`src/rtl/mem_ctrl_pkg.sv`:
```
// mem_ctrl_pkg: shared size encodings, FSM states and lane constants for the MEM-stage access controller
package mem_ctrl_pkg;
    localparam logic [1:0] SIZE_BYTE = 2'b00;
    localparam logic [1:0] SIZE_HALF = 2'b01;
    localparam logic [1:0] SIZE_WORD = 2'b11;
    localparam int LANE_W = 8;
    localparam int HALF_W = 16;
    localparam logic [LANE_W-1:0] BYTE_MASK = '1;
    localparam logic [HALF_W-1:0] HALF_MASK = '1;
    typedef enum logic [5:0] {
        S_IDLE   = 6'b000001,
        S_RD     = 6'b000010,
        S_WR     = 6'b000100,
        S_RMW_RD = 6'b001000,
        S_RMW_WR = 6'b010000,
        S_DONE   = 6'b100000
    } state_t;
    function automatic logic is_misaligned(input logic [1:0] size, input logic [1:0] lo);
        return (size == 2'b10) || (size == SIZE_HALF && lo[0]) || (size == SIZE_WORD && lo != 2'b00);
    endfunction
endpackage

```
`src/rtl/mem_lane_align.sv`:
```
// mem_lane_align: little-endian lane steering for sub-word load extension and store merge
module mem_lane_align
    import mem_ctrl_pkg::*;
#(
    parameter int NB_DATA = 32
) (
    input  logic [NB_DATA-1:0] rd_word,
    input  logic [NB_DATA-1:0] wdata,
    input  logic [1:0]         offset,
    input  logic [1:0]         size,
    input  logic               is_unsigned,
    output logic [NB_DATA-1:0] merged,
    output logic [NB_DATA-1:0] load_ext
);
    logic [4:0]         sh;
    logic [NB_DATA-1:0] mask;
    logic [NB_DATA-1:0] ins;
    logic [NB_DATA-1:0] lane;
    always_comb begin
        sh = (size == SIZE_HALF) ? {offset[1], 4'b0000} : {offset, 3'b000};
        mask = (size == SIZE_BYTE) ? NB_DATA'(BYTE_MASK) << sh :
               (size == SIZE_HALF) ? NB_DATA'(HALF_MASK) << sh : '1;
        ins = wdata << sh;
        merged = (rd_word & ~mask) | (ins & mask);
        // word loads are always offset 0, so the shifted lane is the whole word
        lane = rd_word >> sh;
        load_ext = (size == SIZE_BYTE) ? {{(NB_DATA-LANE_W){~is_unsigned & lane[LANE_W-1]}}, lane[LANE_W-1:0]} :
                   (size == SIZE_HALF) ? {{(NB_DATA-HALF_W){~is_unsigned & lane[HALF_W-1]}}, lane[HALF_W-1:0]} :
                   lane;
    end
endmodule

```
`src/rtl/mem_access_ctrl.sv`:
```
// mem_access_ctrl: MEM-stage load/store initiator for a negedge-sampling word memory,
// with sign/zero-extended sub-word loads and read-modify-write sub-word stores.
module mem_access_ctrl
    import mem_ctrl_pkg::*;
#(
    parameter int NB_DATA  = 32,
    parameter int NB_WADDR = 7,
    parameter int NB_BADDR = 32
) (
    input  logic                clock_i,
    input  logic                rst_n_i,
    input  logic                req_valid_i,
    input  logic                req_write_i,
    input  logic [1:0]          req_size_i,
    input  logic                req_unsigned_i,
    input  logic [NB_BADDR-1:0] req_addr_i,
    input  logic [NB_DATA-1:0]  req_wdata_i,
    input  logic [NB_DATA-1:0]  mem_data_i,
    output logic                enable_mem_o,
    output logic                mem_read_o,
    output logic                mem_write_o,
    output logic [NB_WADDR-1:0] mem_addr_o,
    output logic [NB_DATA-1:0]  mem_data_write_o,
    output logic [NB_DATA-1:0]  load_data_o,
    output logic                busy_o,
    output logic                done_o,
    output logic                misaligned_o
);
    state_t             state, state_next;
    logic               accept, bad;
    logic               req_unsigned_q, misaligned_q;
    logic [1:0]         req_size_q, req_off_q;
    logic [NB_DATA-1:0] req_wdata_q, merged, load_ext;
    logic               unused_addr;
    assign unused_addr = ^req_addr_i[NB_BADDR-1:NB_WADDR+2];
    assign accept = req_valid_i && (state == S_IDLE || state == S_DONE);
    assign bad = is_misaligned(req_size_i, req_addr_i[1:0]);
    mem_lane_align #(.NB_DATA(NB_DATA)) u_align (
        .rd_word     (mem_data_i),
        .wdata       (req_wdata_q),
        .offset      (req_off_q),
        .size        (req_size_q),
        .is_unsigned (req_unsigned_q),
        .merged      (merged),
        .load_ext    (load_ext)
    );
    always_ff @(posedge clock_i or negedge rst_n_i) begin
        if (!rst_n_i) state <= S_IDLE;
        else state <= state_next;
    end
    always_comb begin
        state_next = state;
        unique case (state)
            S_IDLE, S_DONE: state_next = !req_valid_i ? S_IDLE :
                                         bad ? S_DONE :
                                         !req_write_i ? S_RD :
                                         (req_size_i == SIZE_WORD) ? S_WR : S_RMW_RD;
            S_RD, S_WR, S_RMW_WR: state_next = S_DONE;
            S_RMW_RD: state_next = S_RMW_WR;
            default: state_next = S_IDLE;
        endcase
    end
    // strobes decode straight from one-hot state flops, so they are stable across the memory's negedge
    always_comb begin
        enable_mem_o = state inside {S_RD, S_WR, S_RMW_RD, S_RMW_WR};
        mem_read_o = state inside {S_RD, S_RMW_RD};
        mem_write_o = state inside {S_WR, S_RMW_WR};
        busy_o = enable_mem_o;
        done_o = state == S_DONE;
        misaligned_o = done_o && misaligned_q;
    end
    always_ff @(posedge clock_i or negedge rst_n_i) begin
        if (!rst_n_i) begin
            req_unsigned_q <= 1'b0;
            misaligned_q <= 1'b0;
            req_size_q <= '0;
            req_off_q <= '0;
            req_wdata_q <= '0;
            mem_addr_o <= '0;
            mem_data_write_o <= '0;
            load_data_o <= '0;
        end else begin
            if (accept) begin
                req_unsigned_q <= req_unsigned_i;
                misaligned_q <= bad;
                req_size_q <= req_size_i;
                req_off_q <= req_addr_i[1:0];
                req_wdata_q <= req_wdata_i;
                mem_addr_o <= req_addr_i[NB_WADDR+1:2];
                if (!bad && req_write_i && req_size_i == SIZE_WORD) mem_data_write_o <= req_wdata_i;
            end
            if (state == S_RD) load_data_o <= load_ext;
            if (state == S_RMW_RD) mem_data_write_o <= merged;
        end
    end
endmodule

```
`config.mk`:
```
export PLATFORM = asap7
export DESIGN_NAME = mem_access_ctrl
export DESIGN_NICKNAME = d
export VERILOG_FILES = /design/src/rtl/mem_ctrl_pkg.sv /design/src/rtl/mem_lane_align.sv /design/src/rtl/mem_access_ctrl.sv
export SDC_FILE = /design/constraint.sdc
export NUM_CORES = 1
export LEC_CHECK = 0
export BUFFER_PORTS_ARGS = -buffer_cell BUFx2_ASAP7_75t_R
export CAP_MARGIN = 20
export CORE_MARGIN = 2.5
export CORE_UTILIZATION = 45
export CORNER = TC
export DETAILED_ROUTE_END_ITERATION = 8
export PLACE_DENSITY_LB_ADDON = 0.12
export SYNTH_ARGS = -nofsm -noshare
export SYNTH_HDL_FRONTEND = slang
export SYNTH_SLANG_ARGS = --single-unit
```
`constraint.sdc`:
```
# times in ps, capacitances in fF
create_clock -name clock_i -period 296 [get_ports clock_i]
set_input_delay 29.6 -clock clock_i [delete_from_list [all_inputs] [get_ports clock_i]]
set_output_delay 29.6 -clock clock_i [all_outputs]
set_load 2 [all_outputs]
```
* Yosys cells after proc, flatten, opt, wreduce, memory -nomap -nowiden
Cells that the tools add are included.
Word-level totals: logic and storage cells 63, output and inout port bits 77, input bits 103, bits in registers 115
Cells by class: reductions and logical operators 20, shift-type cells 4, bitwise logic cells 7, mux-type cells 13, equality and inequality tests 10
Operators with widths (number):
- $mux 32 | 7
- $and 32x32->32 | 2
- $not 32->32 | 1
- $or 32x32->32 | 1
- $shl 16x5->32 const A | 1
- $shl 32x5->32 | 1
- $shl 8x5->32 const A | 1
- $shr 32x5->32 | 1
- $pmux 6 s3 | 1
- $mux 4 | 3
- $mux 6 | 2
- $reduce_bool 2->1 | 5
- $eq 6x1->1 const B | 1
- $eq 6x2->1 const B | 1
- $eq 6x3->1 const B | 1
- $eq 6x4->1 const B | 1
- $eq 6x5->1 const B | 1
- $eq 6x6->1 const B | 1
- $logic_and 1x1->1 | 6
- $eq 2x1->1 const B | 2
- $eq 2x2->1 const B | 2
- $reduce_bool 4->1 | 1
- $logic_or 1x1->1 | 3
- $reduce_or 3->1 | 1
- other kinds (6) | 7

* Depth between registers and ports, before layout
Gate-level depths: netlist (run 1).
word-level depth 10, gate-level depth with buffers 9, mapped depth without buffers 6

* Hierarchy
Synthesis (run 1) repeated with hierarchy kept, for this count alone.
Unflattened totals: cells, all modules 851, area, all modules 104.043 sq um
By module, submodules not included:
- mem_access_ctrl | cells each 568, seq. area each 43.594 sq um, area each 77.799 sq um, instances 1
- mem_lane_align | cells each 283, seq. area each 0.000 sq um, area each 26.244 sq um, instances 1

* Least setup slack after synthesis (run 1)
Ideal clock, no wire load.
path type flip-flop to output port, from register state[2], to output enable_mem_o, arrival 275.3 ps, stages on the path, launching flop included 10, setup slack -8.9 ps, cells stage by stage DFFASRHQNx1 NAND2x1 OR5x1 BUFx6f INVx3 BUFx12f BUFx12f BUFx12f OR3x2 BUFx2
Between the ends: longest elaborated chain between the ends 2
RTL lines:
- from (decl) | RTL line mem_access_ctrl.sv:29 | state_t state, state_next;
- from (signal assigned) | RTL line mem_access_ctrl.sv:49 | else state <= state_next;
- $eq 6x2->1 (tied with other cells) | RTL line mem_access_ctrl.sv:65 | enable_mem_o = state inside {S_RD, S_WR, S_RMW_RD, S_RMW_WR};
- $reduce_bool 4->1 (*) | RTL line mem_access_ctrl.sv:65
- to (decl) | RTL line mem_access_ctrl.sv:19 | output logic enable_mem_o,
Every way passes the cells marked *; elsewhere a longest branch is shown, timed or not.

* Worst setup path in the final report (run 1)
from register state[0], to output busy_o
Between the ends: longest elaborated chain between the ends 2
RTL lines:
- $eq 6x2->1 (tied with other cells) | RTL line mem_access_ctrl.sv:65
- $reduce_bool 4->1 (*) | RTL line mem_access_ctrl.sv:65
- to (decl) | RTL line mem_access_ctrl.sv:25 | output logic busy_o,
Marks and branches as above.

==> results of run 1 <==
-- state kept, by name, summed over array words and instances, names as in the netlist --
signal            cells
misaligned_q          1
req_wdata_q          32
mem_data_write_o     32
req_off_q             2
req_unsigned_q        1
load_data_o          32
mem_addr_o            7
req_size_q            2
state                 6
-- power by group through the flow --
| stage | sequential [mW] | combinational, mW | clock, mW |
|---|---|---|---|
| 2_1_floorplan | 0.873 | 1.31 | 0 |
| 3_3_place_gp | 0.884 | 1.70 | 0 |
| 3_5_place_dp | 0.886 | 1.71 | 0 |
| 4_1_cts | 0.878 | 1.75 | 0.522 |
| 5_1_grt | 0.889 | 1.85 | 0.539 |
| 6_report | 0.878 | 1.77 | 0.522 |
-- worst paths after layout --
check,startpoint,end,slack (ps),cells after the start
worst min register to register,load_data_o[5],load_data_o[5],56,1
worst max-delay path,state[0],busy_o,-32,6
min in group asynchronous,rst_n_i,mem_data_write_o[21],15,5
worst min-delay path,req_addr_i[1],req_off_q[1],3,4
worst max register to register,state[4],mem_data_write_o[12],2,7
max in group asynchronous,rst_n_i,state[3],202,5
-- routing by layer --
| metal | global-route usage, % | vias up | wire [um] |
|---|---|---|---|
| M1 | - | 3582 | - |
| M2 | 21.0 | 5270 | 1200 |
| M3 | 18.7 | 751 | 1630 |
| M4 | 3.48 | 108 | 448 |
| M5 | 2.47 | 0 | 133 |
| M6 | 0 | 0 | 0 |
| M7 | 0 | - | 0 |
-- worst max-delay path: stages (launching register included) --
cell and delay [ps]:
DFFASRHQNx1 64, BUFx3 25, AND3x1 18, BUFx3 21, AND3x4 24, OR3x2 40
BUFx6f 21
-- final cells by class --
| class | count | share of cell area (%) |
|---|---|---|
| Multi-Input combinational cell | 539 | 38.3 |
| Sequential cell | 115 | 30.5 |
| Timing Repair Buffer | 338 | 18.9 |
| Tie cell | 115 | 3.51 |
| Clock buffer | 25 | 3.16 |
| Inverter | 97 | 2.98 |
| Tap cell | 112 | 2.28 |
| Clock inverter | 6 | 0.367 |
-- through the flow --
step	power (mW)	instances	hold slack, ps	util [%]
after global placement	2.59	1183	49.2	54.5
after detailed placement	2.60	1183	50.7	54.5
after CTS	3.15	1327	0.0715	60.3
after global routing	3.28	1347	0.0882	61.3
final	3.17	1347	3.10	61.3
after floorplan	2.19	932	2.93	-
-- synth_stat cells (23+ instances only) --
cell	instances
OR2x2	23
AO21x1	118
NOR2x1	34
OA21x2	28
BUFx2	55
OA211x2	35
DFFASRHQNx1	115
AO221x1	38
OR3x1	23
AND2x2	47
AND3x1	55
INVx1	96
NAND2x1	55
AO32x1	31
-- cells by family (layout without fill, tap and decap cells) --
| logic type | after synthesis | count (layout) | synth area share, % |
|---|---|---|---|
| AND/OR/NAND/NOR | 245 | 245 | 20.0 |
| AO/OA/AOI/OAI | 291 | 292 | 30.0 |
| buffers and inverters | 164 | 466 | 9.27 |
| XOR/XNOR | 2 | 2 | 0.297 |
| other | 1 | 115 | 0.0405 |
| flip-flops | 115 | 115 | 40.4 |
-- timing repair --
item / 4_1_cts / 5_1_grt
hold endpoints to repair: 106 / 13
hold buffers: 110 / 12
gates resized for setup: 10 / 8
setup buffers: 4 / 5
pin swaps: 6 / 8
endpoints found under the setup margin: 20 / 64
cloned: 0 / 3
==> metrics.md, run 1 <==
| Metric | Value |
|---|---|
| ANT cells | `0` |
| Synth Flop Type | `DFFASRHQNx1` |
| WL/cell | `2.53 um` |
| Detailed placement HPWL | `2460 um` |
| Dominant cells by area after synthesis | `DFFASRHQNx1 (40%), AO21x1 (9.6%), AO221x1 (5.1%)` |
| Vias | `9711` |
| Number of global-route vias before repair | `8490` |
| Share of layout cells above drive strength 1 | `43.5%` |
| Num CTS Buffers | `17` |
| Number of fill cells | `1344` |
| Area share of the leading cell type in the synthesized netlist | `40.4%` |
| Root Buffer | `BUFx4` |
| Post-layout minimum cycle time | `328 ps` |
| Worst-Margin Slew | `151 ps` |
| Clock-pin transition on the worst setup and hold timing paths | `15 ps` |
| Commonest cells after routing, fill and taps aside | `BUFx2 (275), AO21x1 (116), DFFASRHQNx1 (115), TIEHIx1 (115), INVx1 (96)` |
| Setup violations, final | `4` |
| Period utilisation layout | `111%` |
| Startpoint Class | `register` |
| Die area | `420 um2` |
| Placer's final routability congestion estimate | `0.582` |
| Final WL | `3410 um` |
| Most common cell after layout, fill and taps aside | `BUFx2` |
| Placed instance area | `127 um2` |
| Longest Clk Path Bufs | `2` |
| FP Rows | `56` |
| Clk sinks | `115` |
| First-pass GRT wire length | `4910 um` |
| Die X | `20.5 um` |
| Final worst setup slack | `-32.1 ps` |
| Final net count | `1326` |
| Core Area | `234 um2` |
| Reg power frac | `27.7%` |
| Switching Fraction | `40.0%` |
| Drt first pass iters | `4` |
| IO Pins | `180` |
| Max_cap viols | `0` |
| Hold WC Path Type | `input port to register` |
| Gate Count Post-Synth | `818` |
| Data arrival, critical path | `299 ps` |
| DR vias/cell | `7.21` |
| Setup CP Type | `register to output pin` |
| Seq cells post-synth | `115` |
| Post-synthesis sequential area ratio | `40.4%` |
| Crit. End Element | `output pin` |
| RSZ-0062 raised after global routing | `true` |
| Clock Latency Late Sink | `84 ps` |
| Total gr overflow | `0` |
| Violation count after the first detailed-route iteration | `312` |
| PwrDens | `22200 nW/um2` |
| Run status | `finished, violations left` |
| DRC | `0` |
| Aggregate global-route resource usage | `9.36%` |
| Initial core utilization | `46.2%` |
| Multi-input gate area in the final layout | `54.8 um2` |
| CTS tree | `done` |
| Maximum number of pins on one net before global-route repair | `46` |
| Async S/R FF share, synth | `100%` |
| Max FO, Critical Path | `3` |
| Data required, critical path | `266 ps` |
| Antenna Violating Nets Remaining | `0` |
| NetSw | `1.27 mW` |
| Input/output buffers | `156` |
| Die height | `20.5 um` |
| Largest area contributor in the netlist | `DFFASRHQNx1` |
| Post-place setup slack | `0.278 ps` |
| Fin area | `143 um2` |
| Layout area overhead | `32.6%` |
| Mapped Area | `108 um2` |
| Final Hold Fails | `0` |
| Leak | `110 nW` |
| Fmax | `3050 MHz` |
| Worst rel slew slack | `52.8%` |
| IR Drop Worst-Case VDD | `0.00765 V` |
| # H-tree levels | `4` |
| Total of warnings raised by yosys | `1` |
| Post-synthesis cell type count | `33` |
| Max-slew violation count | `0` |
| Register Area | `43.6 um2` |
| Clock network fraction of total power | `16.5%` |
| Setup_tns | `-95.5 ps` |
| Setup Skew | `5.81 ps` |
| Mean area per synthesized cell | `0.132 um2` |
| Pint | `1.90 mW` |
| Violated checks | `setup timing` |
| Gate power share | `55.8%` |
(Power assumes the default switching activity.)
==> run 2, diff against run 1 <==
Settings changed: CAP_MARGIN 20 to 40, SYNTH_HIERARCHICAL set to 1, SYNTH_MINIMUM_KEEP_SIZE set to 0.
==> metrics.md, run 2 <==
| Metric | Value |
|---|---|
| Data required, critical path | `266 ps` |
| Reg power frac | `26.4%` |
| Crit path largest cell delay | `63 ps` |
| Area share of the leading cell type in the synthesized netlist | `41.9%` |
| Post-synthesis sequential area ratio | `41.9%` |
| Drt first pass iters | `4` |
| Final WL | `2940 um` |
| PwrDens | `23700 nW/um2` |
| Switching Fraction | `38.5%` |
| Core Area | `225 um2` |
| Clock network fraction of total power | `16.2%` |
| Commonest cells post-synth | `INVx1 (180), AO21x1 (118), DFFASRHQNx1 (115)` |
| Dominant cells by area after synthesis | `DFFASRHQNx1 (42%), AO21x1 (9.9%), INVx1 (7.6%)` |
| Synth Flop Type | `DFFASRHQNx1` |
| Gate power share | `57.5%` |
| Data arrival, critical path | `285 ps` |
| Period utilisation layout | `106%` |
| Longest Clk Path Bufs | `2` |
| Antenna Violating Nets Remaining | `0` |
| Seq cells post-synth | `115` |
| Most common cell in the synthesized netlist | `INVx1` |
| DRC | `0` |
| Post-place setup slack | `2.20 ps` |
| Fmax | `3170 MHz` |
| DR vias/cell | `6.63` |
| Die height | `20.2 um` |
| Final net count | `1335` |
| Share of layout cells above drive strength 1 | `38.3%` |
| Largest area contributor in the netlist | `DFFASRHQNx1` |
| Clock-pin transition on the worst setup and hold timing paths | `15 ps` |
| Final worst setup slack | `-19.0 ps` |
| IR Drop Worst-Case VDD | `0.00816 V` |
| Run status | `finished, violations left` |
| Worst-Margin Slew | `162 ps` |
| FP Rows | `55` |
| First-pass GRT wire length | `4410 um` |
| Leak | `108 nW` |
| ANT cells | `0` |
| RSZ-0062 raised after global routing | `true` |
| Detailed placement HPWL | `2190 um` |
| Power, Total | `3.26 mW` |
| Number of global-route vias before repair | `7977` |
| Post-synthesis cell type count | `31` |
| Critical-path top delay cell | `DFFASRHQNx1` |
| Post-layout minimum cycle time | `315 ps` |
| Post-Layout Cell Count | `1355` |
| Clk sinks | `115` |
| Pint | `2.01 mW` |
| Worst rel slew slack | `49.5%` |
| Maximum number of pins on one net before global-route repair | `65` |
| Startpoint Class | `register` |
| Max-slew violation count | `0` |
| Setup Skew | `5.70 ps` |
| Setup violations, final | `10` |
| Layout area overhead | `32.1%` |
| Aggregate global-route resource usage | `8.44%` |
| IO Pins | `180` |
| Die area | `408 um2` |
| Root Buffer | `BUFx4` |
| Max FO, Critical Path | `4` |
| Final Hold Fails | `0` |
| Placed cell count | `1209` |
| Most common cell after layout, fill and taps aside | `BUFx2` |
| Largest registers | `load_data_o (32), mem_data_write_o (32), req_wdata_q (32)` |
| Total gr overflow | `0` |
| Max_cap viols | `0` |
| Placer's final routability congestion estimate | `0.560` |
| Mean area per synthesized cell | `0.122 um2` |
| Crit. End Element | `output pin` |
| CP cell instances | `BUFx3 -> XOR2x2 -> AND4x1 -> OR3x1 -> BUFx3` |
| Total of warnings raised by yosys | `33` |
| Top delay family on crit path | `flip-flops` |
| # H-tree levels | `4` |
| Input/output buffers | `156` |
| Gate Count Post-Synth | `851` |
| Violated checks | `setup timing` |
| Commonest cells after routing, fill and taps aside | `BUFx2 (256), INVx1 (175), AO21x1 (118)` |
| Most frequent CP cell | `BUFx3` |
| Setup CP Type | `register to output pin` |
| WL/cell | `2.17 um` |
| WP buf/inv | `2` |
| CTS tree | `done` |
| Initial core utilization | `46.3%` |
| Clock Latency Late Sink | `84 ps` |
| Vias | `8990` |
| Async S/R FF share, synth | `100%` |
| Die X | `20.2 um` |
| NetSw | `1.26 mW` |
| Num CTS Buffers | `17` |
| Mapped Area | `104 um2` |
| Hold WC Path Type | `input port to register` |
| Violation count after the first detailed-route iteration | `326` |
==> run 2: worst reg2reg max path, stage delays in order, from the launching register on <==
cell	delay [ps]
DFFASRHQNx1	61
INVx2	16
INVx3	11
OAI21x1	15
BUFx6f	26
BUFx10	27
AND3x1	27
OR4x1	19
OA21x2	22
INVx1	8
AO32x1	33
AOI21x1	14
==> run 2: power groups by stage <==
stage / Combinational (mW) / Clock [mW] / Sequential [mW]
6_report: 1.88 / 0.528 / 0.860
5_1_grt: 1.97 / 0.546 / 0.873
4_1_cts: 1.81 / 0.532 / 0.859
3_5_place_dp: 1.78 / 0 / 0.869
3_3_place_gp: 1.77 / 0 / 0.869
2_1_floorplan: 1.42 / 0 / 0.857
==> run 2: kinds of logic after synthesis <==
family	synth area share [%]
xor+xnor	0.308
compound gates	23.1
other cells	0.0420
simple gates	22.0
buf+inv	12.7
flops	41.9
==> run 2: what timing repair did <==
action,4_1_cts,5_1_grt
gates cloned,0,6
endpoints found under the setup margin,13,37
setup buffers,5,3
hold buffers,89,11
gates resized for setup,7,24
pin swaps,3,5
hold endpoints to repair,118,11
==> run 2: metal layers <==
| layer | routed length, um | global-route usage, % | vias up |
|---|---|---|---|
| M7 | 0 | 0 | - |
| M6 | 0 | 0 | 0 |
| M5 | 215 | 4.12 | 0 |
| M4 | 334 | 3.24 | 107 |
| M3 | 1290 | 15.1 | 613 |
| M2 | 1110 | 19.3 | 4824 |
| M1 | - | - | 3446 |
==> run 2: worst paths after layout <==
kind	start	end	slack, ps	depth (start not counted)
hold reg to reg	mem_data_write_o[23]	mem_data_write_o[23]	58	1
setup reg to reg	req_size_q[0]	mem_data_write_o[18]	-4	11
setup / recovery	state[4]	busy_o	-19	5
hold / removal	req_wdata_i[8]	mem_data_write_o[8]	2	5
max in group asynchronous	rst_n_i	state[0]	198	4
min in group asynchronous	rst_n_i	load_data_o[21]	6	4
==> run 2: layout make-up <==
cell class / instances / area (um2)
Clock buffer: 26 / 4.68
Clock inverter: 6 / 0.467
Fill cell: 1300 / 87.1
Inverter: 181 / 8.02
Multi-Input combinational cell: 493 / 47.3
Sequential cell: 115 / 43.6
Tap cell: 110 / 3.21
Tie cell: 115 / 5.03
Timing Repair Buffer: 309 / 25.2
==> run 2: metrics by stage <==
| step | setup TNS (ps) | hold slack, ps | util (%) | cell area [um2] |
|---|---|---|---|---|
| 6_report | -71.5 | 2.15 | 61.2 | 137 |
| 5_1_grt | -218 | 0.0341 | 61.2 | 137 |
| 4_1_cts | -60.6 | 0.137 | 60.2 | 135 |
| 3_5_place_dp | 0 | 46.8 | 54.7 | 123 |
| 3_3_place_gp | 0 | 46.9 | 54.7 | 123 |
| 2_1_floorplan | 0 | 2.93 | - | 109 |
